==> src/rtl/uart_rcvr.sv <==
`default_nettype none
`timescale 1ns/1ps
// ============================================================================
//  Module   : uart_rcvr
//  Brief    : Oversampled async serial receiver, 3-sample majority per bit.
//  Revision : 1.0 - initial release
// ============================================================================
module uart_rcvr #(
    parameter int DATA_WIDTH = 8,
    parameter int STOP_BITS  = 2,
    parameter int OVERSAMPLE = 16
) (
    input  logic                  clk_i,
    input  logic                  rst_ni,
    input  logic                  serial_i,
    input  logic                  sample_tick_i,
    output logic [DATA_WIDTH-1:0] rx_data_o,
    output logic                  rx_valid_o,
    output logic                  frame_err_o,
    output logic                  busy_o
);

    localparam int TW = $clog2(OVERSAMPLE);
    localparam int BW = $clog2(DATA_WIDTH);
    localparam logic [TW-1:0] c_mid       = TW'(OVERSAMPLE / 2);
    localparam logic [TW-1:0] c_mid_m1    = TW'(OVERSAMPLE / 2 - 1);
    localparam logic [TW-1:0] c_decide    = TW'(OVERSAMPLE / 2 + 1);
    localparam logic [TW-1:0] c_last_tick = TW'(OVERSAMPLE - 1);
    localparam logic [BW-1:0] c_last_bit  = BW'(DATA_WIDTH - 1);
    localparam logic          c_last_stop = 1'(STOP_BITS - 1);

    typedef enum logic [1:0] {
        RX_IDLE  = 2'd0,
        RX_START = 2'd1,
        RX_DATA  = 2'd2,
        RX_STOP  = 2'd3
    } rx_state_t;

    rx_state_t r_state, w_state_next;

    logic                  r_sync1, r_sync2;
    logic [TW-1:0]         r_tick_cnt;
    logic [BW-1:0]         r_bit_cnt;
    logic                  r_stop_cnt;
    logic                  r_armed;
    logic                  r_err;
    logic                  r_samp0, r_samp1;
    logic [DATA_WIDTH-1:0] r_shreg;

    logic w_rx_s, w_decide, w_maj, w_err_next, w_frame_end;

    assign w_rx_s     = r_sync2;
    assign w_decide   = sample_tick_i && (r_tick_cnt == c_decide);
    assign w_maj      = (r_samp0 & r_samp1) | (r_samp0 & w_rx_s) | (r_samp1 & w_rx_s);
    assign w_err_next = r_err | ~w_maj;

    always_comb begin
        w_state_next = r_state;
        w_frame_end  = 1'b0;
        busy_o       = 1'b0;
        case (r_state)
            RX_IDLE: begin
                if (sample_tick_i && !w_rx_s && r_armed)
                    w_state_next = RX_START;
            end
            RX_START: begin
                busy_o = 1'b1;
                if (w_decide)
                    w_state_next = w_maj ? RX_IDLE : RX_DATA;
            end
            RX_DATA: begin
                busy_o = 1'b1;
                if (w_decide && (r_bit_cnt == c_last_bit))
                    w_state_next = RX_STOP;
            end
            RX_STOP: begin
                busy_o = 1'b1;
                if (w_decide && (r_stop_cnt == c_last_stop)) begin
                    w_state_next = RX_IDLE;
                    w_frame_end  = 1'b1;
                end
            end
            default: w_state_next = RX_IDLE;
        endcase
    end

    always_ff @(posedge clk_i or negedge rst_ni) begin
        if (!rst_ni) r_state <= RX_IDLE;
        else         r_state <= w_state_next;
    end

    always_ff @(posedge clk_i or negedge rst_ni) begin
        if (!rst_ni) begin
            r_sync1     <= 1'b1;
            r_sync2     <= 1'b1;
            r_tick_cnt  <= '0;
            r_bit_cnt   <= '0;
            r_stop_cnt  <= 1'b0;
            r_armed     <= 1'b1;
            r_err       <= 1'b0;
            r_samp0     <= 1'b1;
            r_samp1     <= 1'b1;
            r_shreg     <= '0;
            rx_data_o   <= '0;
            rx_valid_o  <= 1'b0;
            frame_err_o <= 1'b0;
        end else begin
            r_sync1     <= serial_i;
            r_sync2     <= r_sync1;
            rx_valid_o  <= 1'b0;
            frame_err_o <= 1'b0;
            if (sample_tick_i) begin
                if (r_state == RX_IDLE) begin
                    // The start-detect tick is tick 0 of the start bit.
                    r_tick_cnt <= '0;
                    if (w_rx_s) r_armed <= 1'b1;
                end else begin
                    r_tick_cnt <= (r_tick_cnt == c_last_tick) ? '0 : r_tick_cnt + 1'b1;
                    if (r_tick_cnt == c_mid_m1) r_samp0 <= w_rx_s;
                    if (r_tick_cnt == c_mid)    r_samp1 <= w_rx_s;
                end
            end
            if (w_decide) begin
                case (r_state)
                    RX_START: r_bit_cnt <= '0;
                    RX_DATA: begin
                        r_shreg   <= {w_maj, r_shreg[DATA_WIDTH-1:1]};
                        r_bit_cnt <= r_bit_cnt + 1'b1;
                        if (r_bit_cnt == c_last_bit) begin
                            r_stop_cnt <= 1'b0;
                            r_err      <= 1'b0;
                        end
                    end
                    RX_STOP: begin
                        r_stop_cnt <= r_stop_cnt + 1'b1;
                        r_err      <= w_err_next;
                    end
                    default: ;
                endcase
            end
            if (w_frame_end) begin
                rx_data_o   <= r_shreg;
                rx_valid_o  <= ~w_err_next;
                frame_err_o <= w_err_next;
                // A bad frame (e.g. a break) must see the line high before re-arming.
                if (w_err_next) r_armed <= 1'b0;
            end
        end
    end

endmodule
`default_nettype wire

==> config.mk <==
export PLATFORM = asap7
export DESIGN_NAME = uart_rcvr
export DESIGN_NICKNAME = d
export VERILOG_FILES = /design/src/rtl/uart_rcvr.sv
export SDC_FILE = /design/constraint.sdc
export NUM_CORES = 1
export LEC_CHECK = 0
export ABC_AREA = 0
export ABC_CLOCK_PERIOD_IN_PS = 680
export BUFFER_PORTS_ARGS = -buffer_cell BUFx3_ASAP7_75t_R
export CORE_ASPECT_RATIO = 0.75
export CORE_MARGIN = 1.5
export CORE_UTILIZATION = 30
export CORNER = TC
export CTS_CLUSTER_DIAMETER = 40
export DETAILED_ROUTE_END_ITERATION = 6
export REMOVE_ABC_BUFFERS = 1
export SYNTH_ARGS = -nofsm -noshare
export SYNTH_HDL_FRONTEND = slang
export SYNTH_SLANG_ARGS = --single-unit
==> constraint.sdc <==
# times in ps, capacitances in fF
create_clock -name clk_i -period 680 [get_ports clk_i]
set_input_delay 34 -clock clk_i [delete_from_list [all_inputs] [get_ports clk_i]]
set_output_delay 34 -clock clk_i [all_outputs]
set_load 0.5 [all_outputs]
=== Yosys cells after proc, flatten, opt, wreduce, memory -nomap -nowiden ===
Cells that the tools add are included.

* Bits in registers: 34
* Input bits: 4
* Word-level logic and storage cells: 77

* Add/subtract/negate cells: 3
* Equal/unequal tests: 13
* Muxes and demuxes: 22
* Bitwise gates (word level): 9
* Reductions and logical operators: 16

{| class="wikitable"
|+ Operators with widths
! kind !! number
|-
| equality test 4 bit (second input constant) || 3
|-
| two-way mux 1 bit || 11
|-
| two-way mux 2 bit || 5
|-
| != test 2 bit (second input constant) || 5
|-
| AND reduction 3 bit || 3
|-
| two-way mux 4 bit || 2
|-
| case mux 2 bit (4 select lines) || 1
|-
| case mux 3 bit (2 select lines) || 1
|-
| logical AND 1 bit || 5
|-
| adder 4 x 1 -> 4 bit (second input constant) || 1
|-
| equality test 2 bit (second input constant) || 2
|-
| equality test 4 x 3 -> 1 bit (second input constant) || 1
|-
| case mux 1 bit (2 select lines) || 2
|-
| AND reduction 2 bit || 2
|-
| AND reduction 4 bit || 1
|-
| nonzero test 2 bit || 2
|-
| adder 3 x 1 -> 3 bit (second input constant) || 1
|-
| bitwise AND 1 bit || 3
|-
| equality test 3 bit (second input constant) || 1
|-
| NOT 1 bit || 3
|-
| OR 1 bit || 3
|-
| OR reduction 3 bit || 1
|-
| equality test 2 x 1 -> 1 bit (second input constant) || 1
|-
| logical NOT 2 bit || 1
|-
| 2 further kinds || 2
|}

=== Longest topological paths before layout ===
Gate-level depths: netlist of the first run.

* Depth after elaboration: 7
* Gate-level depth with buffers: 6

=== Least setup slack after synthesis of the first run ===
OpenSTA, ideal clock, no wires.

* Path type: register to register
* Start point: reg r_tick_cnt[1]
* End point: reg rx_data_o[0]
* Setup time: 23.5 ps
* Arrival: 232.4 ps
* Required time: 656.5 ps
* Setup slack: 424.0 ps
* Stages on the path, launching flop included: 6
* Clock period less this slack: 256.0 ps
* Cell sequence: DFFASRHQNx1 > INVx1 > OR5x1 > OR4x1 > BUFx6f > AOI21x1

* Longest elaborated chain between the ends: 5

{| class="wikitable"
|+ RTL lines
! what !! line !! source
|-
| start, declared || 42 || <nowiki>logic [TW-1:0] r_tick_cnt;</nowiki>
|-
| start signal, assigned || 118 || <nowiki>r_tick_cnt <= (r_tick_cnt == c_last_tick) ? '0 : r_tick_cnt + 1'b1;</nowiki>
|-
| equality test 4 bit || 53 || <nowiki>assign w_decide = sample_tick_i && (r_tick_cnt == c_decide);</nowiki>
|-
| logical AND 1 bit || 53 ||
|-
| logical AND 1 bit || 78 || <nowiki>if (w_decide && (r_stop_cnt == c_last_stop)) begin</nowiki>
|-
| two-way mux 1 bit || 78 ||
|-
| two-way mux 1 bit || 61 || <nowiki>case (r_state)</nowiki>
|-
| end signal, assigned || 142 || <nowiki>rx_data_o <= r_shreg;</nowiki>
|-
| end, declared || 17 || <nowiki>output logic [DATA_WIDTH-1:0] rx_data_o,</nowiki>
|}

Every way passes these cells.
A chain may end at the register's enable or synchronous reset.

=== Worst setup path after layout of the first run ===
* Start point: reg r_state[0]
* End point: out busy_o

* Longest elaborated chain between the ends: 3
* Elaborated cells between the ends (all ways): 5

{| class="wikitable"
|+ RTL lines
! what !! line !! source
|-
| start, declared || 39 || <nowiki>rx_state_t r_state, w_state_next;</nowiki>
|-
| start signal, assigned || 89 || <nowiki>else r_state <= w_state_next;</nowiki>
|-
| equality test 2 bit or equality test 2 x 1 -> 1 bit (tied branches) || 61 ||
|-
| OR reduction 3 bit (no source line) (*) || - ||
|-
| two-way mux 1 bit (*) || 61 ||
|-
| end, declared || 20 || <nowiki>output logic busy_o</nowiki>
|}

Mark *: on every way between the ends. The rest lies on a longest branch, timed or not.

==> summary.md, run 1 <==
| Metric | Value |
|---|---|
| Status | completed |
| Vias in the first global route | 1,475 |
| Pleak | 21.4 nW |
| Via density | 6.11 |
| Final hold vios | 0 |
| # IOs | 15 |
| Worst-path clk slew | 35 ps |
| Fin crit share | 0.468 |
| Fin Clk Skew | 6.25 ps |
| DR iter-0 viols | 87 |
| Crit. End Element | output port |
| Total clock buffers created by CTS | 5 |
| # port buffers | 14 |
| Grt M3 use | 0.0619 |
| Slowest-stage cell, CP | DFFASRHQNx1 |
| Cell count after placement | 254 |
| Critical path required time | 646 ps |
| Drt pass-1 iters | 3 |
| Post-CTS Resized | 0 |
| Detailed Route WL | 421 µm |
| Die Footprint | 147 µm² |
| First-pass GRT wire length | 711 µm |
| Critical-path cell list | NAND2x1 > BUFx3 |
| Clock Tree Root | BUFx2 |
| Setup slack, reg-to-reg | 371 ps |
| MaxCap Viol Count | 0 |
| Largest area contributor in the netlist | DFFASRHQNx1 |
| Pin count of the biggest net entering global routing | 35 |
| Htree depth | 2 |
| Nets | 212 |
| Cell area power density | 5350 mW/mm² |
| Core Rows | 28 |
| Finished Cell Area | 29.3 µm² |
| GRT M4 Usage | 0.0171 |
| Cell variety after synth | 29 |
| Fmax | 3140 MHz |
| GR Util All Layers | 0.0368 |
| Crit path kind | flip-flop to output port |
| ANT nets after route | 0 |
| Average instance area after synthesis | 0.154 µm² |
| RSZ-0062 raised after global routing | no |
| Total clock sinks | 34 |
| Worst-Skew Late Latency | 53 ps |
| Peak per-stage delay on the critical path | 118 ps |
| Dpl hpwl | 300 µm |
| GRT Max-Usage Layer | M2 |
| Hold Path Class | input pin to async pin |
| Deepest clock path buffer count | 2 |
| Setup TNS | 0 ps |
| Slew @ Worst Pin | 137 ps |
| Avg WL per Cell | 1.59 µm |
| Grt M2 use | 0.0971 |
| Register area share after synthesis | 0.520 |
| Fillers | 381 |
| Crit path buffers/inverters | 1 |
| Placer Congestion | 0.509 |
| CP startpoint kind | flip-flop |
| Hold WS | 4.89 ps |
| Area share of the largest cell type after synthesis | 0.520 |
| N_diodes | 0 |
| Synthesis-to-layout area growth | 18.2% |
| Slew Limit Fails | 0 |
| Die Width | 13.5 µm |
| Die Ht | 10.9 µm |
| Synthesized flop and latch total | 34 |
| Residual DRC | 0 |
| Core area | 79.2 µm² |
| Via count | 1,619 |
| Final min period | 318 ps |
| Top Family by Delay on Critical Path | flip-flops |
| Slew HR | 0.572 |
| Area after DPL | 28.3 µm² |
| CP Max Fanout | 18 |
| Top cells by area, synth | DFFASRHQNx1 (52%), AOI21x1 (8.9%), AND4x1 (7.8%) |
| VDD IR-drop max | 1.33 mV |
| # setup viols final | 0 |
| Fin cells | 265 |
| Initial Util | 0.313 |
| Fraction of layout cells with a size suffix above 1 | 0.191 |
| Worst Path Arrival | 284 ps |
| CTS tree | done |
| Yosys warns | 1 |
| Congestion Overflow GR | 0 |
| Mapped Area | 24.8 µm² |
| Syn Inst Count | 161 |
## final cells by class
class	count	area [µm²]	area share
Clock inverter	1	0.0875	0.00298
Tap cell	56	1.63	0.0557
Inverter	22	0.991	0.0338
Clock buffer	7	0.744	0.0254
Multi-Input combinational cell	94	10.0	0.343
Sequential cell	34	12.9	0.440
Timing Repair Buffer	17	1.44	0.0492
Tie cell	34	1.49	0.0507
## final timing paths
check	startpoint	to	depth (start not counted)
max	r_state[0]$_DFFE_PN0P_	busy_o	2
min	rst_ni	rx_data_o[4]$_DFFE_PN0P_	2
max reg2reg	r_state[0]$_DFFE_PN0P_	r_samp1$_DFFE_PN1P_	4
min reg2reg	r_sync1$_DFF_PN1_	r_sync2$_DFF_PN1_	1
max in group asynchronous	rst_ni	r_sync1$_DFF_PN1_	2
min in group clk_i	serial_i	r_sync1$_DFF_PN1_	3
## cells by family (layout without fill, tap and decap cells)
kind of cell,count (synthesis),in the layout,share of synthesized area
other cells,1,34,0.00176
flops,34,34,0.520
compound gates,37,37,0.166
fa+ha+maj,1,1,0.00529
simple gates,55,55,0.227
xor+xnor,1,1,0.00647
buf+inv,32,47,0.0735
## per-stage QoR
stage / utilization / total power, W / worst slack (ps)
after floorplan: - / 0.000109 / 401
after global placement: 0.357 / 0.000118 / 381
after detailed placement: 0.357 / 0.000118 / 376
after CTS: 0.370 / 0.000158 / 362
after global routing: 0.370 / 0.000162 / 349
final: 0.370 / 0.000157 / 362
## registers in the layout, indices dropped and copies added, names as in the netlist
name         flops
r_shreg          8
r_samp0          1
rx_data_o        8
r_err            1
r_state          2
r_samp1          1
r_tick_cnt       4
r_sync2          1
rx_valid_o       1
r_stop_cnt       1
r_sync1          1
frame_err_o      1
r_bit_cnt        3
r_armed          1
## what timing repair did
action / CTS / global route
setup buffers: 0 / 0
hold endpoints to repair: 30 / 0
hold buffers: 3 / 0
## power breakdown
part | switching, W | internal (W)
clock network | 0.0000205 | 0.0000192
logic | 0.0000247 | 0.0000184
registers | 0.0000135 | 0.0000605
## worst register-to-register path: cells and delay by family (launching register included)
family,cells,stage delay [ps]
AOI/OAI and AO/OA,1,13
DFF,1,118
and+or+nand+nor,3,160
## placed cells by master, fill, tap and decap left out, drive strengths merged
master,Yosys,layout
AOI21,19,19
NAND3,1,1
OR4,1,1
OR2,3,3
NOR3,1,1
NAND2,3,3
AND5,3,3
NOR2,7,7
DFFASRHQN,34,34
TIEHI,1,34
OA21,3,3
OR3,7,7
AND2,3,3
XOR2,1,1
AO32,3,3
AND3,5,5
AND4,19,19
OR5,2,2
AOI22,1,1
AO21,10,10
AO31,1,1
MAJ,1,1
BUF,10,24
INV,22,23
## metal layers
metal	routed length [µm]	up-vias
M1	-	624
M2	197	921
M3	184	66
M4	35	8
M5	4	0
M6	0	0
M7	0	-
## cells in the mapped netlist, drive strengths merged
cell and count:
NOR2 7, AND2 3, INV 22, AND3 5, AND5 3, AOI22 1
AO32 3, OA21 3, OR5 2, OR4 1, AND4 19, BUF 10
AO21 10, AO31 1, AOI21 19, MAJ 1, NAND3 1, OR3 7
NOR3 1, XOR2 1, DFFASRHQN 34, OR2 3, NAND2 3, TIEHI 1
No activity file was read; power rests on OpenSTA's default activity.
==> run 2, diff against run 1 <==
- ABC_CLOCK_PERIOD_IN_PS: 680 -> 330
- clock period: 680 -> 330 ps (I/O delays scaled with it)
==> run 2 against run 1 <==
Clock power up 65%. Sequential power up 92%. Sequential cell count unchanged. Final area up 2.2%. Clock skew down 0.35 ps. Non-clock buffer count up 11. Die area unchanged. Hold slack better by 3.4 ps. Clock-buffer cell count down 2.
==> summary.md, run 2 (same netlist as run 1, synthesis figures left out) <==
| Metric | Value |
|---|---|
| Setup slack, reg-to-reg | 44 ps |
| Total clock sinks | 34 |
| Slowest-stage cell, CP | DFFASRHQNx1 |
| Crit. End Element | flip-flop |
| Hold Path Class | input pin to flip-flop |
| DR iter-0 viols | 79 |
| Routed wl M3 | 198 µm |
| CP Max Fanout | 20 |
| Pleak | 22.1 nW |
| Vias in the first global route | 1,540 |
| VDD IR-drop max | 3.44 mV |
| ANT nets after route | 0 |
| Peak per-stage delay on the critical path | 83 ps |
| Critical-path cell list | INVx1 > AND5x2 > BUFx3 > AND4x1 > AOI21x1 |
| Post-CTS Resized | 0 |
| Slew HR | 0.603 |
| Drt pass-1 iters | 2 |
| Total clock buffers created by CTS | 5 |
| Avg WL per Cell | 1.63 µm |
| Fin Clk Skew | 5.90 ps |
| Fin cells | 276 |
| Commonest non-fill, non-tap cells in the layout | DFFASRHQNx1 (34), TIEHIx1 (34), INVx1 (21), AND4x1 (19), AOI21x1 (19) |
| Final hold vios | 0 |
| Worst Path Arrival | 332 ps |
| Synthesis-to-layout area growth | 20.8% |
| Die Ht | 10.9 µm |
| Placer Congestion | 0.521 |
| GR Util All Layers | 0.0384 |
| Worst-Skew Late Latency | 54 ps |
| Crit path buffers/inverters | 2 |
| Pin count of the biggest net entering global routing | 30 |
| Slew Limit Fails | 0 |
| Fmax | 3500 MHz |
| Via count | 1,747 |
| Die Width | 13.5 µm |
| M4 WL | 46 µm |
| Residual DRC | 0 |
| CTS tree | done |
| Cell area power density | 10,500 mW/mm² |
| Initial Util | 0.313 |
| Cell count after placement | 258 |
| Core area | 79.2 µm² |
| Htree depth | 2 |
| Fraction of layout cells with a size suffix above 1 | 0.232 |
| Largest registers | r_shreg (8), rx_data_o (8), r_tick_cnt (4) |
| Congestion Overflow GR | 0 |
| # setup viols final | 0 |
| MaxCap Viol Count | 0 |
| Die Footprint | 147 µm² |
| Setup TNS | 0 ps |
| Worst-path clk slew | 35 ps |
| Core Rows | 28 |
| # port buffers | 14 |
| Final min period | 286 ps |
| Deepest clock path buffer count | 2 |
| # IOs | 15 |
| N_diodes | 0 |
| CP startpoint kind | flip-flop |
| Nets | 223 |
| Clock Tree Root | BUFx2 |
| Status | completed |
| Slew @ Worst Pin | 127 ps |
| Critical path required time | 376 ps |
| Final core utilization | 0.378 |
| First-pass GRT wire length | 744 µm |
| Crit path kind | flip-flop to flip-flop |
| Detailed Route WL | 450 µm |
| Top Family by Delay on Critical Path | simple AND/OR/NAND/NOR gates |
| M2 Wirelength | 201 µm |
| Fin crit share | 0.865 |
| Dpl hpwl | 300 µm |
| Post-CTS setup buffers | 0 |
| RSZ-0062 raised after global routing | no |
| Via density | 6.33 |
==> run 2: area by class of cell <==
type	instances	area, µm²
clock buffer	5	0.365
clock inverter	3	0.248
fill	387	49.2
inverter	22	0.991
multi-input combinational	94	10.0
sequential	34	12.9
tap	56	1.63
tie	34	1.49
timing repair buffer	28	2.30
==> run 2: report_power, final <==
part           internal [W]  switching, W
registers          0.000124     0.0000179
clock network     0.0000196     0.0000457
logic             0.0000436     0.0000620
==> run 2: what timing repair did <==
action / CTS / global route
hold endpoints to repair: 38 / 0
hold buffers: 10 / 0
endpoints found under the setup margin: 0 / 0
==> run 2: path summary, 6_finish.rpt <==
kind                                           start                        to  cells past startpoint
hold reg to reg                    r_sync1$_DFF_PN1_         r_sync2$_DFF_PN1_                      1
max in group asynchronous                     rst_ni  r_bit_cnt[2]$_DFFE_PN0P_                      6
min in group asynchronous                     rst_ni         r_sync2$_DFF_PN1_                      5
hold / removal                              serial_i         r_sync1$_DFF_PN1_                      4
setup reg to reg           r_tick_cnt[0]$_DFFE_PN0P_  rx_data_o[3]$_DFFE_PN0P_                      5
setup / recovery           r_tick_cnt[0]$_DFFE_PN0P_  rx_data_o[3]$_DFFE_PN0P_                      5
==> run 2: tightest hold or removal path: stages <==
cell and delay, ps:
BUFx2 15, BUFx2 17, BUFx3 16, BUFx2 17
==> run 2: layer usage <==
layer / track usage / part of all wire / vias up
M7: 0 / 0 / -
M6: 0 / 0 / 0
M5: 0.00575 / 0.0089 / 0
M4: 0.0204 / 0.10 / 8
M3: 0.0617 / 0.44 / 97
M2: 0.102 / 0.45 / 996
M1: - / - / 646
==> run 2: through the flow <==
stage	hold slack [ps]	cell area [µm²]	worst slack [ps]	power (W)
2_1_floorplan	-10.2	25.4	51.2	0.000225
3_3_place_gp	20.6	28.6	50.7	0.000249
3_5_place_dp	20.6	28.6	50.8	0.000249
4_1_cts	5.67	30.0	46.1	0.000314
5_1_grt	5.85	30.0	35.9	0.000325
6_report	8.26	30.0	44.4	0.000313
==> run 3, diff against run 2 <==
- CORE_MARGIN: 1.5 -> not set
- CTS_BUF_LIST: not set -> BUFx4_ASAP7_75t_R
- GPL_TIMING_DRIVEN: not set -> 0
==> run 3 against run 2 <==
Critical path depth shrank 1. Critical path type unchanged. Hold slack lost 6.8 ps. Non-clock buffer count shrank 6.
==> summary.md, run 3 (same netlist as run 1, synthesis figures left out) <==
| Metric | Value |
|---|---|
| Residual DRC | 0 |
| Fin crit share | 0.932 |
| Hold Path Class | input pin to async pin |
| Fin Clk Skew | 3.16 ps |
| Setup TNS | 0 ps |
| Worst-path clk slew | 23 ps |
| Drt pass-1 iters | 2 |
| Nets | 217 |
| Die Width | 12.5 µm |
| Deepest clock path buffer count | 2 |
| Clock Tree Root | BUFx4 |
| ANT nets after route | 0 |
| Final worst-path setup slack | 22.5 ps |
| CP Max Fanout | 18 |
| CTS tree | done |
| Synthesis-to-layout area growth | 19.2% |
| Crit. End Element | flip-flop |
| N_diodes | 0 |
| Register Area | 12.9 µm² |
| Commonest non-fill, non-tap cells in the layout | DFFASRHQNx1 (34), TIEHIx1 (34), INVx1 (21), AND4x1 (19), AOI21x1 (19) |
| Worst-Skew Late Latency | 55 ps |
| Slew @ Worst Pin | 137 ps |
| Post-CTS Resized | 0 |
| Critical path required time | 367 ps |
| VDD IR-drop max | 2.75 mV |
| # IOs | 15 |
| Core area | 78.8 µm² |
| Total clock buffers created by CTS | 5 |
| # setup viols final | 0 |
| Fraction of layout cells with a size suffix above 1 | 0.210 |
| Core Rows | 28 |
| Pin count of the biggest net entering global routing | 30 |
| Final min period | 308 ps |
| Via count | 1,637 |
| Die Footprint | 123 µm² |
| Detailed Route WL | 421 µm |
| Dpl hpwl | 274 µm |
| Final hold vios | 0 |
| Vias in the first global route | 1,467 |
| Largest registers | r_shreg (8), rx_data_o (8), r_tick_cnt (4) |
| Fmax | 3250 MHz |
| Via density | 6.06 |
| Cell area power density | 10,700 mW/mm² |
| Pre-CTS setup slack | 23.5 ps |
| Status | completed |
| Htree depth | 2 |
| Pleak | 21.5 nW |
| Total clock sinks | 34 |
| Crit path kind | flip-flop to flip-flop |
| GR Util All Layers | 0.0435 |
| Initial Util | 0.315 |
| Congestion Overflow GR | 0 |
| CP startpoint kind | flip-flop |
| RSZ-0062 raised after global routing | no |
| Fillers | 388 |
| Post-CTS setup buffers | 0 |
| # port buffers | 14 |
| DR iter-0 viols | 59 |
| Area of the multi-input gates | 10.0 µm² |
| First-pass GRT wire length | 690 µm |
| Die Ht | 9.87 µm |
| MaxCap Viol Count | 0 |
| Slew Limit Fails | 0 |
| Avg WL per Cell | 1.56 µm |
| Worst Path Arrival | 344 ps |
| CTS Hold Bufs | 8 |
| Slew HR | 0.573 |
| Placer Congestion | 0.534 |
[run 3: changes by cell type in the layout (fill, tap and decap cells not counted)]
cell   previous run  this run
BUFx2            15         8
BUFx3            18        14
BUFx4             0         5
INVx2             0         1
INVx3             2         3
INVx4             2         0
[run 3: cell type report]
class                   count  area share
clock inverters             3     0.00690
clock buffers               5      0.0173
tie cells                  34      0.0503
well taps                  56      0.0552
flip-flops and latches     34       0.436
repair buffers             22      0.0611
inverters                  22      0.0335
multi-input cells          94       0.340
[run 3: critical path, stage by stage, from the launching register on]
cell         delay (ps)
DFFASRHQNx1         114
NAND2x1              77
NAND2x1              28
OR5x1                53
AOI21x1              14
[run 3: report_power, final]
group | leakage (nW) | switching (W) | internal (W)
logic | 14.3 | 0.0000500 | 0.0000386
registers | 6.39 | 0.0000280 | 0.000125
clock network | 0.801 | 0.0000431 | 0.0000306
total | 21.5 | 0.000121 | 0.000194
[run 3: worst paths after layout]
path | startpoint | endpoint | cells past startpoint | slack [ps]
min in group clk_i | serial_i | r_sync1$_DFF_PN1_ | 4 | 11
setup reg to reg | r_state[0]$_DFFE_PN0P_ | r_samp1$_DFFE_PN1P_ | 4 | 22
max in group asynchronous | rst_ni | rx_data_o[7]$_DFFE_PN0P_ | 5 | 241
hold reg to reg | r_sync1$_DFF_PN1_ | r_sync2$_DFF_PN1_ | 1 | 47
hold / removal | rst_ni | r_armed$_DFF_PN1_ | 4 | 1
setup / recovery | r_state[0]$_DFFE_PN0P_ | r_samp1$_DFFE_PN1P_ | 4 | 22
[run 3: metrics by stage]
step / power (W) / std cells / util / hold slack (ps) / instance area [µm²]
floorplan: 0.000225 / 184 / - / -10.2 / 25.4
global placement: 0.000243 / 254 / 0.359 / 20.6 / 28.3
detailed placement: 0.000243 / 254 / 0.359 / 20.6 / 28.3
CTS: 0.000317 / 270 / 0.375 / 0.138 / 29.6
global route: 0.000328 / 270 / 0.375 / 1.06 / 29.6
finish: 0.000316 / 270 / 0.375 / 1.50 / 29.6
[run 3: routing by layer]
layer	wire [µm]	track usage	up-vias
M3	183	0.0702	79
M6	0	0	0
M5	5	0.00878	0
M4	42	0.0221	8
M1	-	-	634
M7	0	0	-
M2	190	0.115	916
